This run uses the IHP SG13G2 PDK with a modified .lib file. The gates' delay, capacitance and power values were changed, so the results differ from those of the original IHP SG13G2. The other PDK files (.lef, .gds, wire RC) are unchanged.

[src/rtl/jk_bank_arbiter.sv]
// jk_bank_arbiter: round-robin arbiter feeding a JK state-bit bank.
// One command per cycle; applied one edge after accept, with an ack.
module jk_bank_arbiter #(
  parameter int NREQ  = 4,
  parameter int NBITS = 8,
  parameter int IDXW  = 3,
  parameter int GIDW  = 2
) (
  input  logic                   clk,
  input  logic                   rst,
  input  logic [NREQ-1:0]        req_valid,
  output logic [NREQ-1:0]        req_ready,
  input  logic [2*NREQ-1:0]      req_jk,
  input  logic [IDXW*NREQ-1:0]   req_idx,
  output logic [NBITS-1:0]       q,
  output logic                   ack_valid,
  output logic [GIDW-1:0]        ack_id,
  output logic                   ack_prev,
  output logic                   ack_err
);

  logic [GIDW-1:0]  rr_ptr;
  logic [GIDW-1:0]  gnt_id;
  logic [GIDW-1:0]  nxt_ptr;
  logic [1:0]       gnt_jk;
  logic [IDXW-1:0]  gnt_idx;
  logic             found;
  logic             xfer;
  int               scan;

  logic             cmd_valid;
  logic [GIDW-1:0]  cmd_id;
  logic [1:0]       cmd_jk;
  logic [IDXW-1:0]  cmd_idx;

  logic             in_range;
  logic             old_bit;
  logic [NBITS-1:0] q_next;

  // Scan requesters from rr_ptr upward; first valid one wins.
  always_comb begin
    req_ready = '0;
    found     = 1'b0;
    gnt_id    = '0;
    gnt_jk    = '0;
    gnt_idx   = '0;
    scan      = 0;
    for (int k = 0; k < NREQ; k++) begin
      scan = int'(rr_ptr) + k;
      if (scan >= NREQ) scan = scan - NREQ;
      if (!found && req_valid[scan]) begin
        found           = 1'b1;
        req_ready[scan] = 1'b1;
        gnt_id          = GIDW'(scan);
        gnt_jk          = req_jk[2*scan +: 2];
        gnt_idx         = req_idx[IDXW*scan +: IDXW];
      end
    end
    if (rst) begin
      req_ready = '0;
      found     = 1'b0;
    end
  end

  assign xfer    = found;
  assign nxt_ptr = (int'(gnt_id) == NREQ-1) ? '0
                                            : gnt_id + 1'b1;

  // Decode the staged command against the current bank value.
  always_comb begin
    in_range = 1'b0;
    old_bit  = 1'b0;
    q_next   = q;
    for (int b = 0; b < NBITS; b++) begin
      if (int'(cmd_idx) == b) begin
        in_range = 1'b1;
        old_bit  = q[b];
        case (cmd_jk)
          2'b01:   q_next[b] = 1'b0;
          2'b10:   q_next[b] = 1'b1;
          2'b11:   q_next[b] = ~q[b];
          default: q_next[b] = q[b];
        endcase
      end
    end
  end

  // Round-robin pointer advances past each granted requester.
  always_ff @(posedge clk) begin
    if (rst) rr_ptr <= '0;
    else if (xfer) rr_ptr <= nxt_ptr;
  end

  // Stage 1: capture the accepted command.
  always_ff @(posedge clk) begin
    if (rst) begin
      cmd_valid <= 1'b0;
      cmd_id    <= '0;
      cmd_jk    <= '0;
      cmd_idx   <= '0;
    end else begin
      cmd_valid <= xfer;
      if (xfer) begin
        cmd_id  <= gnt_id;
        cmd_jk  <= gnt_jk;
        cmd_idx <= gnt_idx;
      end
    end
  end

  // Stage 2: apply to the bank and register the acknowledgement.
  always_ff @(posedge clk) begin
    if (rst) begin
      q         <= '0;
      ack_valid <= 1'b0;
      ack_id    <= '0;
      ack_prev  <= 1'b0;
      ack_err   <= 1'b0;
    end else begin
      ack_valid <= cmd_valid;
      if (cmd_valid) begin
        q        <= q_next;
        ack_id   <= cmd_id;
        ack_prev <= old_bit;
        ack_err  <= ~in_range;
      end
    end
  end

endmodule

[config.mk]
export PLATFORM = ihp-sg13g2
export DESIGN_NAME = jk_bank_arbiter
export DESIGN_NICKNAME = d
export VERILOG_FILES = /design/src/rtl/jk_bank_arbiter.sv
export SDC_FILE = /design/constraint.sdc
export NUM_CORES = 1
export LEC_CHECK = 0
export ABC_AREA = 0
export CAP_MARGIN = 15
export CORE_UTILIZATION = 45
export DETAILED_ROUTE_END_ITERATION = 16
export DONT_BUFFER_PORTS = 1
export LIB_FILES = /design/modified/sg13g2_stdcell_typ_1p20V_25C.lib
export PLACE_DENSITY_LB_ADDON = 0.08
export SYNTH_ARGS = -nofsm -noshare
export SYNTH_HDL_FRONTEND = slang
export SYNTH_SLANG_ARGS = --single-unit
[constraint.sdc]
create_clock -name clk -period 2.53 [get_ports clk]
set_input_delay 0.506 -clock clk [delete_from_list [all_inputs] [get_ports clk]]
set_output_delay 0.506 -clock clk [all_outputs]
set_load 0.02 [all_outputs]
[ihp-sg13g2_excerpts/config.mk]
# Some lines of ihp-sg13g2/config.mk
# A value set with ?= is a default, which the design's own settings replace.
export DONT_USE_CELLS += \
sg13g2_lgcp_1 \
sg13g2_sighold \
sg13g2_slgcp_1 \
sg13g2_dfrbp_2
export CORE_MARGIN ?= 17.5
export PLACE_DENSITY ?= 0.65
export MIN_ROUTING_LAYER    ?= Metal2
export MAX_ROUTING_LAYER    ?= Metal5
[ihp-sg13g2_excerpts/tech.lef]
# Some lines of ihp-sg13g2/lef/sg13g2_tech.lef
LAYER Metal2
  TYPE ROUTING ;
  DIRECTION VERTICAL ;
  PITCH 0.48 ;
  WIDTH 0.20 ;
END Metal2
LAYER Metal3
  TYPE ROUTING ;
  DIRECTION HORIZONTAL ;
  PITCH 0.42 ;
  WIDTH 0.20 ;
END Metal3
LAYER Metal4
  TYPE ROUTING ;
  DIRECTION VERTICAL ;
  PITCH 0.48 ;
  WIDTH 0.20 ;
END Metal4
LAYER Metal5
  TYPE ROUTING ;
  DIRECTION HORIZONTAL ;
  PITCH 0.42 ;
  WIDTH 0.20 ;
END Metal5
# Some lines of ihp-sg13g2/lef/sg13g2_stdcell.lef
SITE CoreSite
  CLASS CORE ;
  SIZE 0.48 BY 3.78 ;
END CoreSite
[ihp-sg13g2_excerpts/setRC.tcl]
# Some lines of ihp-sg13g2/setRC.tcl
# Resistance in kohm and capacitance in pF, per um of wire. Final timing uses extracted values instead.
set_layer_rc -layer Metal2 -resistance 2.53519E-03 -capacitance 1.69121E-04
set_layer_rc -layer Metal3 -resistance 1.54329E-03 -capacitance 1.82832E-04
set_layer_rc -layer Metal4 -resistance 6.31424E-04 -capacitance 1.66454E-04
set_layer_rc -layer Metal5 -resistance 6.84051E-04 -capacitance 8.57431E-05
set_wire_rc -signal -resistance 2.07259E-03 -capacitance 1.73072E-04
set_wire_rc -clock -resistance 2.48603E-03 -capacitance 1.44812E-04
[ihp-sg13g2_excerpts/modified/cells.lib]
/* Modified .lib (not the original IHP SG13G2 values) */
/* Excerpt of the modified library that the flow read. It holds, for a selection of cell families,
   the type with the most total area after synthesis (run 1). It also covers part of the worst setup
   path after synthesis (run 1). Delay tables are given for some arcs of that path, cut to the rows
   and columns near its slews and loads. Where several tables fit an arc's edges, the slowest sets
   its delay; tables that set no delay on this path are left out. Further tables are examples, with
   their first few index points only. Everything else is left out. */
/* /design/modified/sg13g2_stdcell_typ_1p20V_25C.lib (modified) */
library (sg13g2_stdcell_typ_1p20V_25C) {
  delay_model : table_lookup;
  capacitive_load_unit (1,pf);
  leakage_power_unit : "1pW";
  time_unit : "1ns";
  voltage_unit : "1V";
  nom_voltage : 1.2;
  power_lut_template (POWER_7x7ds1) {
    variable_1 : input_transition_time;
    variable_2 : total_output_net_capacitance;
  }
  lu_table_template (TIMING_DELAY_7x7ds1) {
    variable_1 : input_net_transition;
    variable_2 : total_output_net_capacitance;
  }
  power_lut_template (passive_POWER_7x1ds1) {
    variable_1 : input_transition_time;
  }
  cell (sg13g2_a21oi_1) {
    area : 9.072;
    cell_leakage_power : 141.951;
    pin (Y) {
      direction : "output";
      function : "!((A1*A2)+B1)";
      timing () {
        related_pin : "A1";
        timing_sense : negative_unate;
        timing_type : combinational;
        cell_rise (TIMING_DELAY_7x7ds1) {
          index_1 ("0.0186, 0.0966, 0.174");
          index_2 ("0.001, 0.0234, 0.039");
          values ( \
            "0.0661434, 0.251971, 0.378918", \
            "0.102433, 0.297738, 0.425283", \
            "0.122299, 0.336217, 0.465385" \
          );
        }
      }
      internal_power () {
        related_pin : "B1";
        rise_power (POWER_7x7ds1) {
          index_1 ("0.0186, 0.0966, 0.174");
          index_2 ("0.001, 0.0234, 0.039");
          values ( \
            "0.00196225, 0.00235377, 0.00231765", \
            "0.00191024, 0.00213601, 0.00217803", \
            "0.00204499, 0.00206903, 0.00212109" \
          );
        }
      }
    }
    pin (A1) {
      direction : "input";
      capacitance : 0.00277281;
      rise_capacitance : 0.00274705;
      fall_capacitance : 0.00279857;
    }
    pin (A2) {
      direction : "input";
      capacitance : 0.00280553;
      rise_capacitance : 0.00284815;
      fall_capacitance : 0.00276291;
    }
    pin (B1) {
      direction : "input";
      capacitance : 0.00264803;
      rise_capacitance : 0.0027129;
      fall_capacitance : 0.00258317;
    }
  }
  cell (sg13g2_and2_1) {
    area : 9.072;
    cell_leakage_power : 301.366;
    pin (X) {
      direction : "output";
      function : "(A*B)";
      timing () {
        related_pin : "A";
        timing_sense : positive_unate;
        timing_type : combinational;
        cell_rise (TIMING_DELAY_7x7ds1) {
          index_1 ("0.0186, 0.0966");
          index_2 ("0.001, 0.0234, 0.039");
          values ( \
            "0.10475, 0.21343, 0.28248", \
            "0.15561, 0.265827, 0.334758" \
          );
        }
      }
    }
    pin (A) {
      direction : "input";
      capacitance : 0.00292394;
      rise_capacitance : 0.00292603;
      fall_capacitance : 0.00292185;
    }
    pin (B) {
      direction : "input";
      capacitance : 0.00291654;
      rise_capacitance : 0.00297792;
      fall_capacitance : 0.00285515;
    }
  }
  cell (sg13g2_buf_4) {
    area : 14.5152;
    cell_leakage_power : 721.938;
    pin (X) {
      direction : "output";
      function : "A";
    }
    pin (A) {
      direction : "input";
      capacitance : 0.00459067;
      rise_capacitance : 0.00478541;
      fall_capacitance : 0.00439594;
    }
  }
  cell (sg13g2_buf_8) {
    area : 23.5872;
    pin (X) {
      direction : "output";
      function : "A";
      timing () {
        related_pin : "A";
        timing_sense : positive_unate;
        timing_type : combinational;
        cell_rise (TIMING_DELAY_7x7ds1) {
          index_1 ("0.0966, 0.174, 0.3294");
          index_2 ("0.001, 0.1872");
          values ( \
            "0.13396, 0.239804", \
            "0.169135, 0.277786", \
            "0.219997, 0.33503" \
          );
        }
      }
    }
    pin (A) {
      direction : "input";
      capacitance : 0.0106216;
      rise_capacitance : 0.010799;
      fall_capacitance : 0.0104442;
    }
  }
  cell (sg13g2_dfrbpq_1) {
    area : 48.9888;
    cell_leakage_power : 668.776;
    pin (Q) {
      direction : "output";
      function : "IQ";
      timing () {
        related_pin : "CLK";
        timing_sense : non_unate;
        timing_type : rising_edge;
        cell_rise (TIMING_DELAY_7x7ds1) {
          index_1 ("0.0186, 0.0966");
          index_2 ("0.0234, 0.039, 0.0648");
          values ( \
            "0.365567, 0.437039, 0.555624", \
            "0.428508, 0.500171, 0.618166" \
          );
        }
      }
    }
    pin (CLK) {
      direction : "input";
      capacitance : 0.00229883;
      rise_capacitance : 0.00246456;
      fall_capacitance : 0.00210549;
      internal_power () {
        rise_power (passive_POWER_7x1ds1) {
          index_1 ("0.0186, 0.0966");
          values ( \
            "0.00684902, 0.00660951" \
          );
        }
      }
    }
    pin (D) {
      direction : "input";
      capacitance : 0.00117828;
      rise_capacitance : 0.00116991;
      fall_capacitance : 0.00118667;
    }
    pin (RESET_B) {
      direction : "input";
      capacitance : 0.00422193;
      rise_capacitance : 0.00423017;
      fall_capacitance : 0.00421506;
    }
    ff (IQ,IQN) {
      clear : "RESET_B'";
      clocked_on : "CLK";
      next_state : "D";
    }
  }
  cell (sg13g2_inv_1) {
    area : 5.4432;
    cell_leakage_power : 138.607;
    pin (Y) {
      direction : "output";
      function : "!(A)";
      timing () {
        related_pin : "A";
        timing_sense : negative_unate;
        timing_type : combinational;
        cell_rise (TIMING_DELAY_7x7ds1) {
          index_1 ("0.0186, 0.0966, 0.174");
          index_2 ("0.001, 0.0234");
          values ( \
            "0.0285849, 0.118007", \
            "0.0553684, 0.177057", \
            "0.0687484, 0.223832" \
          );
        }
      }
    }
    pin (A) {
      direction : "input";
      capacitance : 0.00341227;
      rise_capacitance : 0.00347385;
      fall_capacitance : 0.00335069;
    }
  }
  cell (sg13g2_mux2_1) {
    area : 18.144;
    cell_leakage_power : 342.411;
    pin (X) {
      direction : "output";
      function : "(!S*A0)+(S*A1)";
      internal_power () {
        related_pin : "S";
        rise_power (POWER_7x7ds1) {
          index_1 ("0.0186, 0.0966, 0.174");
          index_2 ("0.001, 0.0234, 0.039");
          values ( \
            "0.00635374, 0.00662016, 0.00663941", \
            "0.0062898, 0.00654271, 0.00658359", \
            "0.00626796, 0.00647131, 0.00651443" \
          );
        }
      }
    }
    pin (A0) {
      direction : "input";
      capacitance : 0.00339227;
      rise_capacitance : 0.00344407;
      fall_capacitance : 0.00334046;
    }
    pin (A1) {
      direction : "input";
      capacitance : 0.00351922;
      rise_capacitance : 0.00357082;
      fall_capacitance : 0.00346763;
    }
    pin (S) {
      direction : "input";
      capacitance : 0.00616138;
      rise_capacitance : 0.00621784;
      fall_capacitance : 0.00610492;
    }
  }
  cell (sg13g2_mux2_2) {
    area : 19.9584;
    pin (X) {
      direction : "output";
      function : "(!S*A0)+(S*A1)";
      timing () {
        related_pin : "A0";
        timing_sense : positive_unate;
        timing_type : combinational;
        cell_fall (TIMING_DELAY_7x7ds1) {
          index_1 ("0.0186, 0.0966, 0.174, 0.3294");
          index_2 ("0.001, 0.0468");
          values ( \
            "0.141986, 0.248797", \
            "0.182218, 0.289305", \
            "0.21566, 0.325299", \
            "0.26776, 0.383117" \
          );
        }
      }
    }
    pin (A0) {
      direction : "input";
      capacitance : 0.00338194;
      rise_capacitance : 0.00343009;
      fall_capacitance : 0.00333377;
    }
    pin (A1) {
      direction : "input";
      capacitance : 0.00350783;
      rise_capacitance : 0.00355615;
      fall_capacitance : 0.00345951;
    }
    pin (S) {
      direction : "input";
      capacitance : 0.00615146;
      rise_capacitance : 0.00620809;
      fall_capacitance : 0.00609481;
    }
  }
  cell (sg13g2_mux4_1) {
    area : 38.1024;
    pin (X) {
      direction : "output";
      function : "(A0*(!S0*!S1))+(A1*(S0*!S1))+(A2*(!S0*S1))+(A3*(S0*S1))";
      timing () {
        related_pin : "S1";
        timing_sense : negative_unate;
        timing_type : combinational;
        when : "(A0 * !A2 * !S0)";
        cell_fall (TIMING_DELAY_7x7ds1) {
          index_1 ("0.0186, 0.0966");
          index_2 ("0.0234, 0.039");
          values ( \
            "0.227147, 0.274858", \
            "0.266996, 0.314864" \
          );
        }
      }
    }
    pin (A0) {
      direction : "input";
      capacitance : 0.00339453;
      rise_capacitance : 0.00344757;
      fall_capacitance : 0.00334148;
    }
    pin (A1) {
      direction : "input";
      capacitance : 0.00336688;
      rise_capacitance : 0.00341667;
      fall_capacitance : 0.00331711;
    }
    pin (A2) {
      direction : "input";
      capacitance : 0.00339288;
      rise_capacitance : 0.00344382;
      fall_capacitance : 0.00334195;
    }
    pin (A3) {
      direction : "input";
      capacitance : 0.00346823;
      rise_capacitance : 0.00351774;
      fall_capacitance : 0.00341871;
    }
    pin (S0) {
      direction : "input";
      capacitance : 0.0100635;
      rise_capacitance : 0.0119934;
      fall_capacitance : 0.00813362;
    }
    pin (S1) {
      direction : "input";
      capacitance : 0.00612202;
      rise_capacitance : 0.00618943;
      fall_capacitance : 0.00605462;
    }
  }
  cell (sg13g2_nand2_1) {
    area : 7.2576;
    cell_leakage_power : 194.177;
    pin (Y) {
      direction : "output";
      function : "!(A*B)";
      timing () {
        related_pin : "A";
        timing_sense : negative_unate;
        timing_type : combinational;
        cell_rise (TIMING_DELAY_7x7ds1) {
          index_1 ("0.0186, 0.0966");
          index_2 ("0.001, 0.0234, 0.039");
          values ( \
            "0.0256713, 0.0981521, 0.147008", \
            "0.0493873, 0.14635, 0.196949" \
          );
        }
      }
    }
    pin (A) {
      direction : "input";
      capacitance : 0.00363627;
      rise_capacitance : 0.00368883;
      fall_capacitance : 0.00358372;
    }
    pin (B) {
      direction : "input";
      capacitance : 0.00375243;
      rise_capacitance : 0.003901;
      fall_capacitance : 0.00360385;
    }
  }
  cell (sg13g2_nor2b_1) {
    area : 9.072;
    pin (Y) {
      direction : "output";
      function : "!(A+!B_N)";
      timing () {
        related_pin : "B_N";
        timing_sense : positive_unate;
        timing_type : combinational;
        cell_fall (TIMING_DELAY_7x7ds1) {
          index_1 ("0.0186, 0.0966, 0.174");
          index_2 ("0.001, 0.0234");
          values ( \
            "0.0813216, 0.155828", \
            "0.127407, 0.203543", \
            "0.156015, 0.233504" \
          );
        }
      }
    }
    pin (A) {
      direction : "input";
      capacitance : 0.0032743;
      rise_capacitance : 0.00335707;
      fall_capacitance : 0.00319153;
    }
    pin (B_N) {
      direction : "input";
      capacitance : 0.00253784;
      rise_capacitance : 0.00257167;
      fall_capacitance : 0.00250403;
    }
  }
  cell (sg13g2_nor3_1) {
    area : 9.072;
    cell_leakage_power : 105.543;
    pin (Y) {
      direction : "output";
      function : "!(A+B+C)";
    }
    pin (A) {
      direction : "input";
      capacitance : 0.0033723;
      rise_capacitance : 0.00332655;
      fall_capacitance : 0.00341804;
    }
    pin (B) {
      direction : "input";
      capacitance : 0.00338493;
      rise_capacitance : 0.00337417;
      fall_capacitance : 0.00339571;
    }
    pin (C) {
      direction : "input";
      capacitance : 0.00324661;
      rise_capacitance : 0.00333332;
      fall_capacitance : 0.0031599;
    }
  }
  cell (sg13g2_o21ai_1) {
    area : 9.072;
    cell_leakage_power : 260.878;
    pin (Y) {
      direction : "output";
      function : "!((A1+A2)*B1)";
      timing () {
        related_pin : "A1";
        timing_sense : negative_unate;
        timing_type : combinational;
        cell_rise (TIMING_DELAY_7x7ds1) {
          index_1 ("0.0186, 0.0966, 0.174");
          index_2 ("0.001, 0.0234, 0.039");
          values ( \
            "0.12232, 0.409237, 0.605701", \
            "0.174487, 0.468539, 0.66552", \
            "0.208408, 0.51929, 0.716992" \
          );
        }
      }
    }
    pin (A1) {
      direction : "input";
      capacitance : 0.00306811;
      rise_capacitance : 0.0031524;
      fall_capacitance : 0.00298382;
    }
    pin (A2) {
      direction : "input";
      capacitance : 0.00303995;
      rise_capacitance : 0.00321006;
      fall_capacitance : 0.00286983;
    }
    pin (B1) {
      direction : "input";
      capacitance : 0.00292076;
      rise_capacitance : 0.00300265;
      fall_capacitance : 0.00283887;
    }
  }
  cell (sg13g2_or2_1) {
    area : 9.072;
    cell_leakage_power : 238.982;
    pin (X) {
      direction : "output";
      function : "(A+B)";
      timing () {
        related_pin : "A";
        timing_sense : positive_unate;
        timing_type : combinational;
        cell_rise (TIMING_DELAY_7x7ds1) {
          index_1 ("0.0186, 0.0966");
          index_2 ("0.001, 0.0234");
          values ( \
            "0.0986417, 0.214097", \
            "0.163678, 0.280049" \
          );
        }
      }
    }
    pin (A) {
      direction : "input";
      capacitance : 0.00288844;
      rise_capacitance : 0.00287738;
      fall_capacitance : 0.00289948;
    }
    pin (B) {
      direction : "input";
      capacitance : 0.00268763;
      rise_capacitance : 0.00274828;
      fall_capacitance : 0.00262697;
    }
  }
  cell (sg13g2_tiehi) {
    area : 7.2576;
    cell_leakage_power : 86.5185;
    pin (L_HI) {
      direction : "output";
      function : "1";
    }
  }
  cell (sg13g2_xnor2_1) {
    area : 14.5152;
    cell_leakage_power : 354.476;
    pin (Y) {
      direction : "output";
      function : "!(A^B)";
      timing () {
        related_pin : "A";
        timing_sense : non_unate;
        timing_type : combinational;
        cell_rise (TIMING_DELAY_7x7ds1) {
          index_1 ("0.0186, 0.0966, 0.174");
          index_2 ("0.001, 0.0234");
          values ( \
            "0.056028, 0.192007", \
            "0.0843959, 0.22514", \
            "0.102019, 0.253758" \
          );
        }
      }
    }
    pin (A) {
      direction : "input";
      capacitance : 0.00494718;
      rise_capacitance : 0.00497638;
      fall_capacitance : 0.00491797;
    }
    pin (B) {
      direction : "input";
      capacitance : 0.00447771;
      rise_capacitance : 0.00449646;
      fall_capacitance : 0.00445897;
    }
  }
}
# results with the modified .lib
Word-level counts from Yosys, hierarchy flattened. Index checks and enable logic that the tools add are counted.

Memories kept: 0. Bits in latches: 0. Bits in writable memories: 0. Output and inout port bits: 17. ROM bits: 0. Bits in registers: 23.

Div/mod/pow operators: 0. Multiplexer cells: 71. Reductions and logical operators: 20. Shifts and indexed selects: 8. Bitwise gates (word level): 12. Equal/unequal tests: 11. $mul: 4. Add/sub/neg operators: 8. Order comparisons: 12.

Operator list (count): >= comparator 32 x 1 -> 1 bit, second input constant (4); less-than comparator 32 x 4 -> 1 bit, second input constant (4); multiplier 3 x 32 -> 32 bit, first input constant (4); two-way mux 32 bit (4); variable part select 12 x 32 -> 3 bit (4); variable part select 8 x 32 -> 2 bit (4); two-way mux 1 bit (33); one-hot mux 1 bit (3 select lines) (8); AND reduction 3 bit (8); two-way mux 4 bit (5); two-way mux 2 bit (9); equality test 3 bit, second input constant (4); two-way mux 3 bit (4); OR 4 bit (3); subtractor 3 x 3 -> 4 bit, second input constant (3); >= comparator 3 bit, second input constant (3); NOT 1 bit (9); binary-select mux 1 bit (select 2 bit) (4); demux 1 bit (select 2 bit) (4); logical AND 1 bit (7); adder 2 x 2 -> 3 bit, second input constant (2); equality test 3 x 2 -> 1 bit, second input constant (2); equality test 2 x 1 -> 1 bit, second input constant (2); equality test 2 bit, second input constant (2); 8 further kinds (10).

Longest topological paths before layout. Gate-level depths: netlist (run 1).

Depth after elaboration: 17. Mapped depth: 8.

Worst setup path before layout (run 1). Ideal clock, no wire load.

Kind: flip-flop to output port. From: register rr_ptr[0]. To: output req_ready[3]. Stages on the path, launching flop included: 7. Slack: 241 ps. Arrival time: 1783 ps. Data required time: 2024 ps. Cells stage by stage: dfrbpq_1 buf_8 buf_4 mux4_1 mux2_2 nor2b_1 nor3_1.

Word-level cells in the longest chain between the ends: 16.

RTL lines: start, declared (line 22) `logic [GIDW-1:0] rr_ptr;`; start signal, assigned (line 91) `else if (xfer) rr_ptr <= nxt_ptr;`; branches (longest 14 deep; another with >= comparator 32 x 1 -> 1 bit); two-way mux 4 bit (*) (line 51) `if (!found && req_valid[scan]) begin`; two-way mux 4 bit (*) (line 59) `if (rst) begin`; end, declared (line 12) `output logic [NREQ-1:0] req_ready,`.

Mark *: on every way between the ends. The select of a mux whose other input is x is not followed.

Final worst setup path (run 1). Same ends and word-level chain as after synthesis.

Cells and area after synthesis (run 1), for the excerpt's cell types.
Instances and area: dfrbpq_1 (count 22, area 1077.8 um2); mux2_1 (count 16, area 290.3 um2); a21oi_1 (count 30, area 272.2 um2); nor3_1 (count 20, area 181.4 um2); o21ai_1 (count 19, area 172.4 um2); nand2_1 (count 23, area 166.9 um2); buf_4 (count 9, area 130.6 um2); mux4_1 (count 3, area 114.3 um2); and2_1 (count 9, area 81.6 um2); nor2b_1 (count 8, area 72.6 um2); buf_8 (count 3, area 70.8 um2); inv_1 (count 10, area 54.4 um2); mux2_2 (count 1, area 20.0 um2); xnor2_1 (count 1, area 14.5 um2); or2_1 (count 1, area 9.1 um2); tiehi (count 1, area 7.3 um2); other types (19) (count 80, area 859.9 um2); total (count 256, area 3596.0 um2).

Slew, load and delay along the worst setup path after synthesis (run 1). Ideal clock, no wire load.

Kind: flip-flop to output port. Clock arrival at the launching flip-flop: 0.0000 ns.

Arcs: dfrbpq_1 (pins CLK -> Q, edge in and out rise -> rise, input slew 0.0000 ns, load 0.0376 pF, arc delay 0.4158 ns); buf_8 (pins A -> X, edge in and out rise -> rise, input slew 0.2643 ns, load 0.0516 pF, arc delay 0.2292 ns); buf_4 (pins A -> X, edge in and out rise -> rise, input slew 0.0698 ns, load 0.0393 pF, arc delay 0.1857 ns); mux4_1 (pins S1 -> X, edge in and out rise -> fall, input slew 0.0815 ns, load 0.0305 pF, arc delay 0.2812 ns); mux2_2 (pins A0 -> X, edge in and out fall -> fall, input slew 0.1460 ns, load 0.0025 pF, arc delay 0.2071 ns); nor2b_1 (pins B_N -> Y, edge in and out fall -> fall, input slew 0.0474 ns, load 0.0062 pF, arc delay 0.1157 ns); nor3_1 (pins B -> Y, edge in and out fall -> rise, input slew 0.0537 ns, load 0.0200 pF, arc delay 0.3487 ns).

Arrival time: 1.7835 ns. Data required time: 2.0240 ns. Slack: 0.2405 ns.

# results with the modified .lib
==> out/summary.md, run 1 <==
The flow ran to the end, but the final reports show violations. The final reports fail on setup timing. The final critical path time including I/O delays and setup is 2560 ps, and the CTS sink count is 22.

The number of buffers on the longest clock path was 2; the static leakage power was 389 nW. The area of the core region is 0.00772 mm^2, and the final worst-path cycle share is 101%. The ratio of cells with drive above 1 in the final layout is 8.08%. The logs give 0 for the number of slew-limit violations in the final report and 43 for the top-level I/O count.

The later-pin clock latency in the skew report is 290 ps. The completed layout was analyzed and its total power is 0.655 mW. After clock tree synthesis, the clock-pin slew on the worst setup and hold paths is 60 ps. Setup repair after global routing could not meet its margin everywhere. The run gives 391 MHz as the achievable clock frequency. The tools report the worst path arrival time as 2050 ps.

The tools report the capturing point of the worst reg2reg path as cmd_jk[0]. TritonCTS built the clock tree. After synthesis, the netlist uses 35 different library cells. The H-tree was split into 2 levels. The start point of the worst min-delay path was rst. The tools report the number of global-route vias before repair as 1864. The tools report the sum of Metal3 wire segment lengths after detailed routing as 2990 um. After routing, the total negative slack on setup checks comes to -25.7 ps. Once the floorplan was initialized, standard cells occupied 46.6% of the core.

For this run, the detailed router's first-pass iteration total came to 4. The global placer's final weighted congestion is 0.518, and the wire length of the first global-routing pass is 11600 um. The cell depth of the worst flop-to-flop path works out to 9. Synthesis produced 256 cells. The final hold violation count is 0.

The smallest setup slack after layout is -25.7 ps. The worst setup path is of the register to output port kind. The initialized floorplan defines 23 standard-cell rows. In the routed design, unresolved DRC markers number 0.

Dividing the detail-routed via count by the number of cells gives 6.26. The share of the yosys chip area belonging to registers was 30.0%; the post-synthesis register bit count was 22. In the final routing, the length of wire on Metal2 measures 3650 um.

After the last flow step, the layout net total stands at 323. For hold timing, the worst endpoint is rr_ptr[1]. Kind of path behind the tightest hold check: primary input to register. The critical path startpoint category is a register.

For the initial antenna violation count, the log shows 0. For this block, the routed nets add up to 7040 um of wire. The number of antenna diodes in the final layout is 0. The die is 124 um tall.

Global routing used 6.57% of the available tracks across all layers. Wire segments on Metal4 add up to 400 um in the final route. Once detail routing completed, the nets flagged for antenna violations numbered 0.

For the Yosys warning count, the log shows 1. Summing all placed instances gives a cell area of 0.00366 mm^2. The number of max-fanout violations in the final report was 0; the die boundary width was 124 um. The cell area after synthesis was 0.00360 mm^2; the residual overflow from global routing was 0.

The run gives 220 ps as the reg-to-reg setup timing slack. The tools report the number of hold buffers added after CTS as 0. The actual slew at the worst max-slew pin was 414 ps.

The worst-case vdd ir drop is 1.01 mV. Summing over every cut layer, the via total after detailed routing is 1859. The count of endpoints failing setup in the final report came out at 1. The commonest register cell after synthesis was dfrbpq_1.

The total clock buffers created by CTS is 5. STA classifies the critical path endpoint as an output port. The number of cells on the worst hold path was 1; the power per cell area was 172 mW/mm^2. Entering global routing, the biggest net connects 27 pins. The die area came out at 0.0155 mm^2. The logs give 0.00380 mm^2 for the post-layout instance area and 6.22 ps for the maximum clock skew at final layout. The number of max-cap violations is 0, and the tap cell count is 0. The HPWL after detailed placement is 5670 um. The biggest fanout along the worst timing path works out to 7. The per-cell routed wire length is 23.7 um. The worst register-to-register path begins at rr_ptr[0].

The worst relative slew slack was 83.5%; the average footprint of a synthesized cell was 14.0 um^2. Layout overhead on the synthesized area: 5.75%. STA puts the critical path data required time at 2020 ps.

The tools report the root buffer cell as buf_4. Port buffer count: 0. In this run, the number of DRC markers left after iteration 0 of detailed routing was 130.
==> cells in the final DEF (no fill, tap or decap) <==
master / Yosys / final
nor4_1: 7 / 7
a22oi_1: 4 / 4
mux4_1: 3 / 3
buf_2: 1 / 7
buf_4: 9 / 5
buf_1: 4 / 26
and3_1: 4 / 4
mux2_1: 16 / 16
mux2_2: 1 / 1
inv_2: 2 / 2
nor2_1: 20 / 20
nor3_1: 20 / 19
tiehi: 1 / 22
and2_1: 9 / 9
inv_4: 1 / 1
inv_16: 1 / 1
a21oi_1: 30 / 30
tielo: 1 / 1
dfrbpq_2: 0 / 2
nor2_2: 1 / 1
nand4_1: 3 / 3
a221oi_1: 9 / 9
a21o_1: 1 / 1
or2_1: 1 / 1
nand2b_1: 7 / 7
nand2_1: 23 / 23
nand3_1: 8 / 8
nor3_2: 2 / 3
xnor2_1: 1 / 1
inv_1: 10 / 10
nand3b_1: 3 / 3
o21ai_1: 19 / 19
nor2b_1: 8 / 7
nor2b_2: 0 / 1
dfrbpq_1: 22 / 20
==> metal layers <==
layer   vias up  share of wire [%]  track usage (%)
Metal5        -                  0                0
Metal3       49                 42             9.58
Metal4        0                5.7            0.396
Metal1      997                  -                -
Metal2      813                 52             17.4
==> cell usage after synthesis, types with 7 or more instances <==
master,n,area share (%)
buf_4,9,3.6
nor3_1,20,5.0
a221oi_1,9,3.6
inv_1,10,1.5
dfrbpq_1,22,30
nor2_1,20,4.0
nand3_1,8,2.0
and2_1,9,2.3
nand2_1,23,4.6
o21ai_1,19,4.8
nor4_1,7,2.1
nand2b_1,7,1.8
mux2_1,16,8.1
nor2b_1,8,2.0
a21oi_1,30,7.6
==> sequential cells by signal, summed over array words and instances, names as in the netlist <==
register   count
rr_ptr         2
cmd_jk         2
ack_id         2
cmd_id         2
ack_valid      1
ack_prev       1
cmd_valid      1
q              8
cmd_idx        3
==> critical path, stage by stage, from the launching register on <==
cell      delay (ps)
dfrbpq_2         390
buf_1            160
inv_2            100
o21ai_1          350
nand2_1          150
nand2_1          160
nor2b_2          100
nor3_2           130
buf_2            200
==> report_power, final <==
group / internal, mW / switching [mW]
sequential: 0.308 / 0.0181
clock: 0.0657 / 0.0708
combinational: 0.0704 / 0.122
==> worst max-delay path by stage <==
stage / cells past startpoint / end / startpoint
3_5_place_dp: 8 / cmd_idx[1] / rr_ptr[0]
4_1_cts: 7 / req_ready[3] / rr_ptr[0]
2_1_floorplan: 6 / req_ready[3] / rr_ptr[0]
5_1_grt: 8 / req_ready[3] / rr_ptr[0]
6_report: 8 / req_ready[3] / rr_ptr[0]
3_3_place_gp: 7 / req_ready[3] / rr_ptr[1]
==> cells by family (layout without fill, tap and decap cells) <==
group,after synthesis,after routing,share of synthesized area [%]
AND/OR/NAND/NOR,116,116,28.8
other,2,23,0.404
buffers and inverters,32,52,11.1
multiplexers,20,20,11.8
XOR/XNOR,1,1,0.404
AO/OA/AOI/OAI,63,63,17.6
flip-flops,22,22,30.0
==> what timing repair did <==
item | 4_1_cts | 5_1_grt
gates resized for setup | 5 | 2
endpoints found under the setup margin | 1 | 5
pin swaps | 3 | 1
setup buffers | 4 | 4
==> layout make-up <==
type,count,area [um^2]
multi-input cells,200,2120
clock buffers,7,87.1
repair buffers,31,238
inverters,14,114
tie cells,23,167
flip-flops and latches,22,1080
fillers,472,3920
==> per-stage QoR <==
step                utilization (%)  cells  hold WS [ps]  worst slack, ps
floorplan                         -    277           446              241
global placement               47.4    285           455              140
detailed placement             47.4    285           462             87.6
CTS                            49.1    296           277            -6.38
global route                   49.3    297           246             -178
finish                         49.3    297           280            -25.7
No activity file was read; power rests on OpenSTA's default activity.
==> inputs of run 2 (changes only) <==
--- a/config.mk
+++ b/config.mk
@@ -11,7 +11,7 @@
 export DETAILED_ROUTE_END_ITERATION = 16
 export DONT_BUFFER_PORTS = 1
 export LIB_FILES = /design/modified/sg13g2_stdcell_typ_1p20V_25C.lib
-export PLACE_DENSITY_LB_ADDON = 0.08
+export PLACE_DENSITY_LB_ADDON = 0.25
 export SYNTH_ARGS = -nofsm -noshare
 export SYNTH_HDL_FRONTEND = slang
 export SYNTH_SLANG_ARGS = --single-unit
# results with the modified .lib
==> run 2 against run 1 <==
  * Clock skew increased by 0.80 ps
  * Utilization decreased by 0.12 points
  * Via count up 0.16%
  * Setup slack improved by 8.3 ps
  * Highest routed layer unchanged
  * Register-to-register slack barely moved
  * The run still ends with setup timing unresolved
  * Critical path type unchanged
==> out/summary.md, run 2 (synthesized netlist as in run 1, its figures left out) <==
The run finished, with violations left. The checks that failed: setup timing. For the die area, the log shows 0.0155 mm^2. Measured in cells, the most critical reg-to-reg path has a length of 7.

The clock tree synthesis step divided the H-tree into 2 levels. After global routing, the most crowded layer is Metal2. The top cell types in the final layout, fill and taps aside, are a21oi_1, buf_1, nand2_1. Once placement completed, the tool counted placed cells totaling 282.

The tools report the post-layout instance area as 0.00379 mm^2. The smallest setup slack after layout was -17.4 ps; the per-cell routed wire length was 23.7 um. The repair_antennas step left the layout with diodes totalling 0. The worst hold path begins at rst.

The CTS sink count is 22. The number of slew-limit violations in the final report was 0; the detailed placer's ending HPWL was 5490 um. Global routing used 10.2% of the available Metal3 tracks.

TritonCTS built the clock tree. The area of the core region is 0.00772 mm^2. The worst setup path is captured at an output port.

The run gives 0 as the count of unresolved DRC violations after routing. Summed over all nets, wire length on Metal3 after detailed routing comes to 3260 um. The biggest fanout along the worst timing path works out to 5.

At the pin with the least slew margin, the transition time is 446 ps. Headroom to the max-slew limit came out at 82.2%. The analysis attributes to cell leakage a power of 388 nW.

The worst-case IR drop observed on VDD is 0.955 mV. The sequential cells in the finished layout cover a total of 0.00108 mm^2. Entering global routing, the biggest net connects 27 pins. For hold timing, the worst endpoint is cmd_id[1]. The wire length of the first global-routing pass was 11100 um. Metal4 layer usage reported by global route: 0%.

For this design the ratio of total power to cell area is 173 mW/mm^2. The length of routed Metal4 wiring is 118 um. Global routing finished with a remaining overflow of 0. Once layout is complete, the cells apart from fillers number 293. The number of cells on the worst hold path is 1, and the worst path arrival time is 2040 ps. The number of placement rows is 23, and the port buffer count is 0. For the final-layout worst hold slack, the log shows 285 ps.

The clock-pin slew on the worst setup and hold paths is 60 ps. For the number of DRC violations after detailed-routing iteration 0, the log shows 143. The tools report the root buffer cell as buf_4.

In the final layout, the registers with the most flip-flops are q (8), cmd_idx (3). Register bank with the most flops: q. The run gives 43 as the top-level I/O count. The congestion estimate from routability-driven global placement came to 0.528.

The critical path is of the register to output port type. Dividing the final minimum period by the clock period gives 101%. The vertical die dimension was 124 um. The logs give 0 for the number of max-fanout violations in the final report and 290 ps for the later-pin clock latency in the skew report.

Measured on the finished design, the core utilization comes to 49.1%. The cell area after placement was 0.00363 mm^2. The most common cell after layout, fill and taps aside is a21oi_1. The worst register-to-register path ends at cmd_idx[1]. In the final routing, the length of wire on Metal2 measures 3560 um. The tools report the count of endpoints failing setup in the final report as 1. Max-cap violations in this run came to 0. The final critical path time including I/O delays and setup works out to 2550 ps. The die boundary width was 124 um. Setup repair after global routing could not meet its margin everywhere. Setup slack on the worst reg-to-reg path comes out at 230 ps.

The achievable clock frequency is 393 MHz. The tools report the global routing usage on Metal2 as 15.1%. Fill cells in the final layout number 479.

In the final design database the tool counted 319 nets. The register with the most flip-flops in the layout has 8 of them. The number of global-route vias before repair was 1869; the tap cell count was 0. Clock tree synthesis inserted a total of 5 buffers. The number of vias after detailed routing was 1862. In the final layout, the multi-input gates occupy 0.00213 mm^2. Wires add up to 6940 um.

Dividing the detail-routed via count by the number of cells gives 6.35. The global routing usage summed across all routing layers came out at 6.17%. The startpoint identified for the worst register-to-register timing path is rr_ptr[0]. The detail route stage leaves a number of antenna-violating nets equal to 0. The kind of path behind the tightest hold check is primary input to register. For the final hold violation count, the log shows 0.

The layout overhead on the synthesized area works out to 5.50%. On the final layout, the worst clock skew is 7.02 ps. The ratio of cells with drive above 1 in the final layout works out to 7.51%. The tools report the number of hold buffers added after CTS as 0. The critical path startpoint category was a register.

For the worst setup path, the data required time is 2020 ps. The first-pass iteration count of the detailed router came out at 4. The starting density of the core came out at 46.6%. The tools report the number of buffers on the longest clock path as 2. The run gives 0 as the initial antenna violation count.
run 2: changes by cell type in the layout (fill, tap and decap cells not counted), sizes merged:
cell,change
buf,-4
run 2: how the worst max path moves through the flow:
stage	start	end	slack (ps)
after floorplan	rr_ptr[0]	req_ready[3]	240
after global placement	rr_ptr[1]	cmd_idx[1]	200
after detailed placement	rr_ptr[0]	cmd_idx[1]	90
after CTS	rr_ptr[0]	req_ready[3]	6
after global routing	rr_ptr[0]	req_ready[3]	-180
final	rr_ptr[0]	req_ready[3]	-20
run 2: repair_timing:
item	4_1_cts	5_1_grt
gates resized for setup	6	3
setup endpoints to repair	1	1
pin swaps	2	3
setup buffers	2	2
run 2: area by class of cell:
| type | instances | area share, % |
|---|---|---|
| multi-input cells | 200 | 56.0 |
| inverters | 14 | 3.01 |
| clock buffers | 7 | 2.30 |
| flip-flops and latches | 22 | 28.5 |
| tie cells | 23 | 4.40 |
| repair buffers | 27 | 5.74 |
run 2: per-stage QoR:
| step | setup slack, ps | total power [mW] | TNS (ps) |
|---|---|---|---|
| after detailed placement | 89.0 | 0.511 | 0 |
| after floorplan | 241 | 0.490 | 0 |
| final | -17.4 | 0.655 | -17.4 |
| after global placement | 204 | 0.509 | 0 |
| after global routing | -178 | 0.702 | -178 |
| after CTS | 5.78 | 0.659 | 0 |
run 2: power breakdown:
group	switching, mW	internal [mW]
Combinational	0.120	0.0704
Sequential	0.0183	0.308
Clock	0.0729	0.0657
Total	0.211	0.444
run 2: critical path: stages, from the launching register on:
cell	delay [ps]
dfrbpq_2	400
or2_1	180
o21ai_1	140
a221oi_1	360
mux2_2	230
nor2b_2	170
nor3_2	80
buf_2	180
run 2: per-layer routing:
layer   up-vias  part of all wire, %
Metal5        -                    0
Metal2      841                   51
Metal3       35                   47
Metal1      986                    -
Metal4        0                  1.7
==> inputs of run 3 (changes only) <==
--- a/config.mk
+++ b/config.mk
@@ -7,11 +7,13 @@
 export LEC_CHECK = 0
 export ABC_AREA = 0
 export CAP_MARGIN = 15
+export CORE_MARGIN = 24
 export CORE_UTILIZATION = 45
 export DETAILED_ROUTE_END_ITERATION = 16
 export DONT_BUFFER_PORTS = 1
 export LIB_FILES = /design/modified/sg13g2_stdcell_typ_1p20V_25C.lib
-export PLACE_DENSITY_LB_ADDON = 0.25
+export PLACE_DENSITY = 0.71
+export SKIP_CTS_REPAIR_TIMING = 1
 export SYNTH_ARGS = -nofsm -noshare
 export SYNTH_HDL_FRONTEND = slang
 export SYNTH_SLANG_ARGS = --single-unit
# results with the modified .lib
==> run 3 against run 2 <==
  * The flow still finishes with violations (setup timing)
  * First-iteration DRC count decreased by 11%
  * Power increased by 1.0%
  * Design area increased by 1.3%
  * Cell count increased by 2.0%
  * Count of clock-buffer cells in the layout unchanged
  * Routed wire length increased by 4.3%
  * Largest power group unchanged
  * Highest routed layer unchanged
==> out/summary.md, run 3 (synthesized netlist as in run 1, its figures left out) <==
Final hold violation count: 0. Number of global-route vias before repair: 1838. After clock tree synthesis, the clock-pin slew on the worst setup and hold paths is 60 ps. The net count of the finished layout is 325.

Across the routed clock network, the largest skew measured is 10.1 ps. Dividing the final minimum period by the clock period gives 101%. Routability-driven placement finished with a final weighted congestion of 0.516.

Setup repair after global routing could not meet its margin everywhere. Global routing used 13.0% of the available Metal2 tracks. The final critical path time including I/O delays and setup is 2550 ps. In this run the tightest slew margin relative to its limit is 85.4%. The tools report the final-layout worst hold slack as 279 ps. Global routing used 8.34% of the available Metal3 tracks. The port buffer count was 0; the detailed placer's ending HPWL was 5870 um.

The logs give 4 for the first-pass iteration count of the detailed router and 5.21% for the global routing usage summed across all routing layers. The logs give 0% for the Metal4 layer usage reported by global route and 1.16 mV for the worst-case vdd ir drop. The number of cells after detailed placement is 287, and the stage delay of the slowest cell on the critical path is 420 ps.

The residual overflow from global routing came out at 0. The startpoint identified for the worst hold timing path is rst. The run gives 1 as the count of endpoints failing setup in the final report.

The maximum number of pins on one net before global-route repair was 27; the die area was 0.0189 mm^2. The worst setup path is launched from a register. The number of slew-limit violations in the final report was 0; the area of the core region was 0.00742 mm^2.

The run finished, with violations left. The worst register-to-register path begins at rr_ptr[0]. The number of max-fanout violations in the final report came out at 0.

The register with the most flip-flops in the layout has 8 of them. The tree is rooted in a buf_4. The logs give 2 for the number of buffers on the longest clock path and 356 nW for the static leakage power.

TritonCTS built the clock tree. The tools report the worst setup path startpoint as rr_ptr[0]. In this run the worst path has a maximum fanout of 7. The repair_antennas step left the layout with diodes totalling 0.

The later-pin clock latency in the skew report was 290 ps; the number of fill cells in the layout was 450. The power per cell area came out at 172 mW/mm^2. STA classifies the critical path endpoint as an output port. The critical path contains buffers and inverters numbering 2 combined.

Max-cap violations in this run came to 0. Measured along the y axis, the die boundary spans 137 um. The signal on the critical path passes through buf_1 -> nor2_2 -> and2_1 -> a221oi_1 -> mux2_2 -> nor2b_2 -> nor3_2 -> buf_2. The average via count per standard cell was 6.08; the layout overhead on the synthesized area was 6.86%.

TritonCTS created 5 clock buffers. The checks that failed: setup timing. The run gives 169 ps as the placement-stage worst setup slack. The layer with the highest usage after global routing is Metal2. 43 I/O pins were placed. The tools report the smallest setup slack after layout as -21.7 ps.

The die is 137 um wide. Detailed routing inserted a total of 1819 vias. The kind of path behind the tightest hold check is primary input to register. The H-tree was split into 2 levels. In this run the remaining antenna-violating nets after routing total 0.

For the number of placement rows, the log shows 22. The clock net in this run drives a total of 22 sinks. The per-cell routed wire length works out to 24.2 um.

The largest registers in the layout are q (8), cmd_idx (3). STA puts the critical path data arrival time at 2050 ps. For the initial antenna violation count, the log shows 0. The cell at the slowest stage of the critical path is dfrbpq_2. In the final timing run, aggregate negative setup slack is -21.7 ps. For the worst setup path, the data required time is 2020 ps. Ratio of cells with drive above 1 in the final layout: 7.36%. Once the floorplan was initialized, standard cells occupied 48.4% of the core.

The tools report the routed wire length as 7230 um. The finished layout holds 299 standard cells, fillers aside. For the pin with the worst max-slew slack, the measured transition is 367 ps. The cell class contributing the biggest share of worst-path delay was simple AND/OR/NAND/NOR gates. In the layout the commonest cells are a21oi_1, buf_1, nand2_1.

Tap insertion was completed with 0 tapcells. More flip-flops sit in one register than any other, and that register is q. For the achievable clock frequency, the log shows 392 MHz. The worst setup path is of the register to output port kind. In this run, the number of DRC markers left after iteration 0 of detailed routing was 127. The tools report the count of unresolved DRC violations after routing as 0. The first global-routing pass estimated 11500 um of wire.
## run 3: cell type report
type                    instances  area (um^2)  area share [%]
multi-input cells             200         2120            55.1
flip-flops and latches         22         1080            28.1
repair buffers                 33          278            7.22
tie cells                      23          167            4.34
inverters                      14          114            2.97
clock buffers                   7         87.1            2.27
## run 3: path summary, 6_finish.rpt
kind,end,slack [ps],cells past startpoint
max,req_ready[3],-20,8
min reg2reg,cmd_id[0],480,2
min,rr_ptr[1],280,1
max reg2reg,cmd_idx[1],180,9
## run 3: layer usage
metal | routed length (um) | vias up
Metal5 | 0 | -
Metal4 | 164 | 0
Metal3 | 3320 | 37
Metal2 | 3750 | 783
Metal1 | - | 999
## run 3: report_power, final
| group | total (mW) | internal, mW | switching, mW |
|---|---|---|---|
| clock | 0.140 | 0.0657 | 0.0737 |
| sequential | 0.328 | 0.308 | 0.0202 |
| combinational | 0.194 | 0.0738 | 0.120 |
## run 3: through the flow
step / instance area [um^2] / util [%] / total power [mW]
6_report: 3840 / 51.8 / 0.662
5_1_grt: 3840 / 51.8 / 0.709
3_3_place_gp: 3690 / 49.7 / 0.514
4_1_cts: 3780 / 50.9 / 0.660
3_5_place_dp: 3690 / 49.7 / 0.518
2_1_floorplan: 3750 / - / 0.490
